**config.mk**
```make
export PLATFORM = asap7
export DESIGN_NAME = pc_ras_unit
export DESIGN_NICKNAME = d
export VERILOG_FILES = /design/src/rtl/pc_ras_unit.sv
export SDC_FILE = /design/constraint.sdc
export NUM_CORES = 1
export LEC_CHECK = 0
export ABC_AREA = 1
export BUFFER_PORTS_ARGS = -buffer_cell BUFx3_ASAP7_75t_R
export CORE_ASPECT_RATIO = 0.8
export CORE_MARGIN = 2
export CORE_UTILIZATION = 45
export CORNER = BC
export DETAILED_ROUTE_END_ITERATION = 10
export GPL_TIMING_DRIVEN = 0
export PLACE_DENSITY_LB_ADDON = 0.12
export RECOVER_POWER = 25
export SLEW_MARGIN = 10
export SYNTH_ARGS = -nofsm -noshare
export SYNTH_HDL_FRONTEND = slang
export SYNTH_SLANG_ARGS = --single-unit
export TNS_END_PERCENT = 50
```
**constraint.sdc**
```tcl
# times in ps, capacitances in fF
create_clock -name CLK -period 210 [get_ports CLK]
set_input_delay 0 -clock CLK [delete_from_list [all_inputs] [get_ports CLK]]
set_output_delay 0 -clock CLK [all_outputs]
set_load 3 [all_outputs]
```
**src/rtl/pc_ras_unit.sv**
```systemverilog
// Y86 fetch next-PC generator with a circular return-address stack and
// sticky halt/error states.
module pc_ras_unit #(
    parameter int unsigned          DATA_WID  = 32,
    parameter logic [DATA_WID-1:0]  RESET_PC  = '0,
    parameter int unsigned          RAS_DEPTH = 4
) (
    input  logic                CLK,
    input  logic                RST,
    input  logic                stall,
    input  logic [3:0]          icode,
    input  logic                Cnd,
    input  logic [DATA_WID-1:0] valC,
    input  logic [DATA_WID-1:0] valM,
    output logic [DATA_WID-1:0] PC,
    output logic [DATA_WID-1:0] valP,
    output logic [DATA_WID-1:0] ras_top,
    output logic                ras_hit,
    output logic                ras_empty,
    output logic                ras_full,
    output logic                halted,
    output logic                error
);

    localparam int unsigned PTR_W = $clog2(RAS_DEPTH);
    localparam int unsigned CNT_W = $clog2(RAS_DEPTH + 1);

    localparam logic [3:0] I_HALT  = 4'h0;
    localparam logic [3:0] I_NOP   = 4'h1;
    localparam logic [3:0] I_RRMOV = 4'h2;
    localparam logic [3:0] I_IRMOV = 4'h3;
    localparam logic [3:0] I_RMMOV = 4'h4;
    localparam logic [3:0] I_MRMOV = 4'h5;
    localparam logic [3:0] I_OP    = 4'h6;
    localparam logic [3:0] I_JXX   = 4'h7;
    localparam logic [3:0] I_CALL  = 4'h8;
    localparam logic [3:0] I_RET   = 4'h9;
    localparam logic [3:0] I_PUSH  = 4'hA;
    localparam logic [3:0] I_POP   = 4'hB;

    typedef enum logic [1:0] {
        S_RUN    = 2'd0,
        S_HALTED = 2'd1,
        S_ERROR  = 2'd2
    } state_t;

    state_t                state;
    logic [2:0]            inst_len;
    logic [DATA_WID-1:0]   ras_mem [RAS_DEPTH];
    logic [PTR_W-1:0]      ras_ptr;
    logic [CNT_W-1:0]      ras_cnt;
    logic [PTR_W-1:0]      ptr_inc;
    logic [PTR_W-1:0]      ptr_dec;

    // Instruction length; invalid codes count as one byte.
    always_comb begin
        inst_len = 3'd1;
        case (icode)
            I_HALT, I_NOP, I_RET:           inst_len = 3'd1;
            I_RRMOV, I_OP, I_PUSH, I_POP:   inst_len = 3'd2;
            I_JXX, I_CALL:                  inst_len = 3'd5;
            I_IRMOV, I_RMMOV, I_MRMOV:      inst_len = 3'd6;
            default:                        inst_len = 3'd1;
        endcase
    end

    assign valP      = PC + DATA_WID'(inst_len);
    assign ras_empty = (ras_cnt == '0);
    assign ras_full  = (ras_cnt == CNT_W'(RAS_DEPTH));
    assign ras_top   = ras_empty ? '0 : ras_mem[ras_ptr];
    assign ptr_inc   = ras_ptr + PTR_W'(1);
    assign ptr_dec   = ras_ptr - PTR_W'(1);

    // ras_ptr indexes the current top entry; a push when full overwrites the oldest slot.
    always_ff @(posedge CLK) begin
        if (RST) begin
            state   <= S_RUN;
            PC      <= RESET_PC;
            ras_ptr <= '0;
            ras_cnt <= '0;
            ras_hit <= 1'b0;
            halted  <= 1'b0;
            error   <= 1'b0;
        end else if (state == S_RUN && !stall) begin
            ras_hit <= 1'b0;
            case (icode)
                I_HALT: begin
                    state  <= S_HALTED;
                    halted <= 1'b1;
                end
                I_JXX: begin
                    PC <= Cnd ? valC : valP;
                end
                I_CALL: begin
                    PC               <= valC;
                    ras_mem[ptr_inc] <= valP;
                    ras_ptr          <= ptr_inc;
                    if (!ras_full) begin
                        ras_cnt <= ras_cnt + CNT_W'(1);
                    end
                end
                I_RET: begin
                    PC      <= valM;
                    ras_hit <= !ras_empty && (ras_top == valM);
                    if (!ras_empty) begin
                        ras_ptr <= ptr_dec;
                        ras_cnt <= ras_cnt - CNT_W'(1);
                    end
                end
                I_NOP, I_RRMOV, I_IRMOV, I_RMMOV, I_MRMOV, I_OP, I_PUSH, I_POP: begin
                    PC <= valP;
                end
                default: begin
                    state <= S_ERROR;
                    error <= 1'b1;
                end
            endcase
        end
    end

endmodule

```
==> summary.md <==
| Metric | Value |
|---|---|
| Outcome | `finished with violations` |
| Violated checks | `negative setup slack` |
| Tmin final | `276 ps` |
| Actual slew at the worst max-slew pin | `70.0 ps` |
| Hold Path Class | `in -> reg` |
| CTS buffer count | `17` |
| Die area | `515 µm²` |
| Setup ws final | `-65.8 ps` |
| Clock slew at reported path FFs | `15 ps` |
| Pre-CTS WS | `-44.1 ps` |
| FP Rows | `61` |
| Crit. path cell count | `12` |
| Synth warnings | `1` |
| Clock Power Share | `0.346` |
| Synth Instances | `1302` |
| M4 WL | `924 µm` |
| Area Growth Syn to Fin | `47.4%` |
| Ant diodes | `0` |
| Post-synthesis average cell area | `0.121 µm²` |
| Post-DP HPWL | `3980 µm` |
| Root buf cell | `BUFx4` |
| R2R cell count | `11` |
| Max VDD drop | `8430 µV` |
| 1st-iter DRT viols | `243` |
| Unrepaired setup endpoints after global routing | `yes` |
| Gr ovfl total | `0` |
| M2 Wirelength | `2160 µm` |
| Via count | `15500` |
| Combinational Power Share | `0.280` |
| Most used cell, CP | `NAND2x2` |
| Slew margin rel. | `0.781` |
| Clock latency on the worst-skew pair | `69 ps` |
| Mapped Area | `157 µm²` |
| Layout Nets | `1996` |
| Power Density | `17100 mW/mm²` |
| Max_cap viols | `0` |
| Inst Count DP | `1594` |
| Critical Path Start | `PC[0]$_SDFFE_PP0P_` |
| WP data required | `210 ps` |
| Delay-heaviest family, CP | `simple AND/OR/NAND/NOR gates` |
| Final Hold Viols | `0` |
| Clk sink count | `172` |
| Worst path bufs/invs | `5` |
| Cell Count, Final, Fillers Out | `2058` |
| Drt drc | `0` |
| Die W | `24.9 µm` |
| FFs w/ async S/R, synth | `0` |
| CTS Buffer Depth | `2` |
| DRT antenna net count | `0` |
| Seq pwr share | `0.374` |
| H-tree lvl count | `4` |
| Number of synthesized register bits | `172` |
| Main flop type after synthesis | `DFFHQNx1` |
| Initial Util | `0.458` |
| Placed cell area | `177 µm²` |
| First-pass GRT wire length | `8550 µm` |
| CP Capture Point | `valP[30]` |
| Net switching fraction of the power | `0.301` |
| GPL Wtd Cong | `0.614` |
| Slowest cell on the critical path | `DFFHQNx1` |
| Switching power | `1190 µW` |
| Crit-path cells | `BUFx3 -> INVx3 -> OAI21x1 -> NAND2x2 -> NAND2x2 -> BUFx3 -> NOR2x2 -> NAND2x2 -> NOR3x1 -> NOR2x2 -> INVx2 -> BUFx6f` |
| M3 routed WL | `2920 µm` |
| GRT Total Usage | `0.138` |
| Layout cell share with drive strength beyond 1 | `0.490` |
| Reg2reg setup slack | `-40 ps` |
| P_int | `2770 µW` |
| Critical path endpoint category | `primary output` |
| Fin area | `231 µm²` |
| Crit path DAT | `276 ps` |
| Pin count of the biggest net entering global routing | `17` |
| Routed vias/inst | `7.54` |
| First drt pass iteration count | `4` |
| Sequential fraction of the synthesis area | `0.320` |
| CTS tree | `done` |
| Syn nets | `1375` |
| Final wirelength | `6210 µm` |
| Clk_skew | `7.14 ps` |
| Worst setup SP type | `register` |
| WHS | `0.436 ps` |
| Pins Over Slew Limit | `0` |
| CP max stage delay | `42 ps` |
| Num ports | `173` |
| Synth unique cells | `35` |
| Leakage dissipation | `0.173 µW` |
| Die H | `20.7 µm` |
| Final Core Density | `0.676` |
| Fin crit share | `1.31` |
| Average wire per standard cell | `3.02 µm` |
| Worst reg2reg startpoint | `PC[7]$_SDFFE_PP0P_` |
| Worst Path Max Fanout | `5` |
| PortBufs | `170` |
| Final Setup Violations | `211` |
| Crit path kind | `reg -> out` |
| Total core area | `342 µm²` |
| Fmax achieved | `3630 MHz` |
| Vias in the first global route | `13500` |
| Worst R2R End | `ras_mem[3][20]$_DFFE_PP_` |
registers in the layout, indices dropped and copies added (netlist names), named ones only:
signal and flops:
PC 32, halted 1, ras_hit 1, ras_ptr 2, state 2, error 1
ras_cnt 3, ras_mem 128
how the worst min path moves through the flow:
stage,start,to,slack (ps),cells past startpoint
final,valM[8],ras_hit$_SDFFE_PP0P_,0.4,9
after global routing,valM[5],PC[5]$_SDFFE_PP0P_,0.6,6
after CTS,stall,state[0]$_SDFFE_PP0P_,0.05,6
after detailed placement,valC[14],PC[14]$_SDFFE_PP0P_,17,3
after global placement,valC[17],PC[17]$_SDFFE_PP0P_,17,3
after floorplan,RST,PC[29]$_SDFFE_PP0P_,5,2
cell families (layout without fill, tap and decap cells):
logic type | after synthesis | count (layout) | share of synthesized area
AOI/OAI and AO/OA | 419 | 419 | 0.295
buffers and inverters | 216 | 850 | 0.0771
xor gates and xnor gates | 40 | 40 | 0.0409
adders and majority gates | 1 | 1 | 0.00130
and+or+nand+nor | 454 | 454 | 0.266
DFF | 172 | 172 | 0.320
cell usage after synthesis, types with 2 or more instances:
cell type,number,area [µm²]
BUFx2,68,4.96
XOR2x2,27,4.33
OA21x2,35,3.57
INVx1,133,5.82
AO21x1,144,12.6
AND4x1,6,0.612
BUFx3,8,0.700
NOR3x1,5,0.802
AO221x1,5,0.729
AOI21x1,120,14.0
XNOR2x2,13,2.08
NAND2x2,5,0.729
NOR2x2,5,0.729
NOR2x1,235,20.6
OR2x2,9,0.787
OR4x1,2,0.204
OR5x1,2,0.233
OAI21x1,86,10.0
NAND3x1,11,1.76
AOI221x1,20,4.08
AND2x2,44,3.85
INVx2,4,0.233
NAND2x1,102,8.92
AOI22x1,4,0.583
DFFHQNx1,172,50.2
AOI211x1,3,0.525
AND3x1,25,2.19
AND5x1,2,0.233
power groups by stage:
stage | sequential (µW) | clock (µW) | combinational, µW
2_1_floorplan | 1510 | 0 | 553
3_3_place_gp | 1520 | 0 | 781
3_5_place_dp | 1520 | 0 | 783
4_1_cts | 1480 | 1370 | 1050
5_1_grt | 1490 | 1400 | 1140
6_report | 1480 | 1370 | 1110
metrics by stage:
step	total power (µW)	TNS [ps]
6_report	3960	-4160
5_1_grt	4030	-5433
4_1_cts	3890	-2902
3_5_place_dp	2300	-3859
3_3_place_gp	2300	-3735
2_1_floorplan	2070	-193
placed cells by master, fill, tap and decap left out, drive strengths merged, types with 11 or more instances in the layout:
cell type and instances:
BUF 702, NOR2 240, DFFHQN 172, AO21 144, INV 144, AOI21 120, NAND2 107, OAI21 86
AND2 44, OA21 35, XOR2 27, AND3 25, AOI221 20, XNOR2 13, NAND3 11
worst register-to-register path: cells and delay by family, from the launching register on:
| family | cells | stage delay [ps] |
|---|---|---|
| DFF | 1 | 42 |
| and+or+nand+nor | 4 | 73 |
| AOI/OAI and AO/OA | 1 | 15 |
| xor gates and xnor gates | 1 | 29 |
| buffers and inverters | 5 | 80 |
area by class of cell:
class | count | area [µm²]
clock buffer | 24 | 5.70
fill | 1681 | 111
inverter | 139 | 6.77
tap | 122 | 3.56
sequential | 172 | 50.2
timing repair buffer | 601 | 54.3
multi-input combinational | 914 | 98.5
timing repair inverter | 1 | 0.146
clock inverter | 8 | 1.69
buffer | 77 | 10.5
layer usage:
layer,share of wire,global-route usage,vias to the layer above
M1,-,-,5486
M2,0.35,0.311,8388
M3,0.47,0.276,1409
M4,0.15,0.0542,219
M5,0.033,0.0313,8
M6,0.00048,0,0
M7,0,0,-
repair_timing:
item,in CTS,in global routing
hold buffers,289,6
endpoints found under the setup margin,215,215
endpoints found under the hold margin,48,6
gates cloned,8,5
pin swaps,91,93
resized for setup,210,119
setup buffers,94,46
Power figures use the tool's default switching activity.
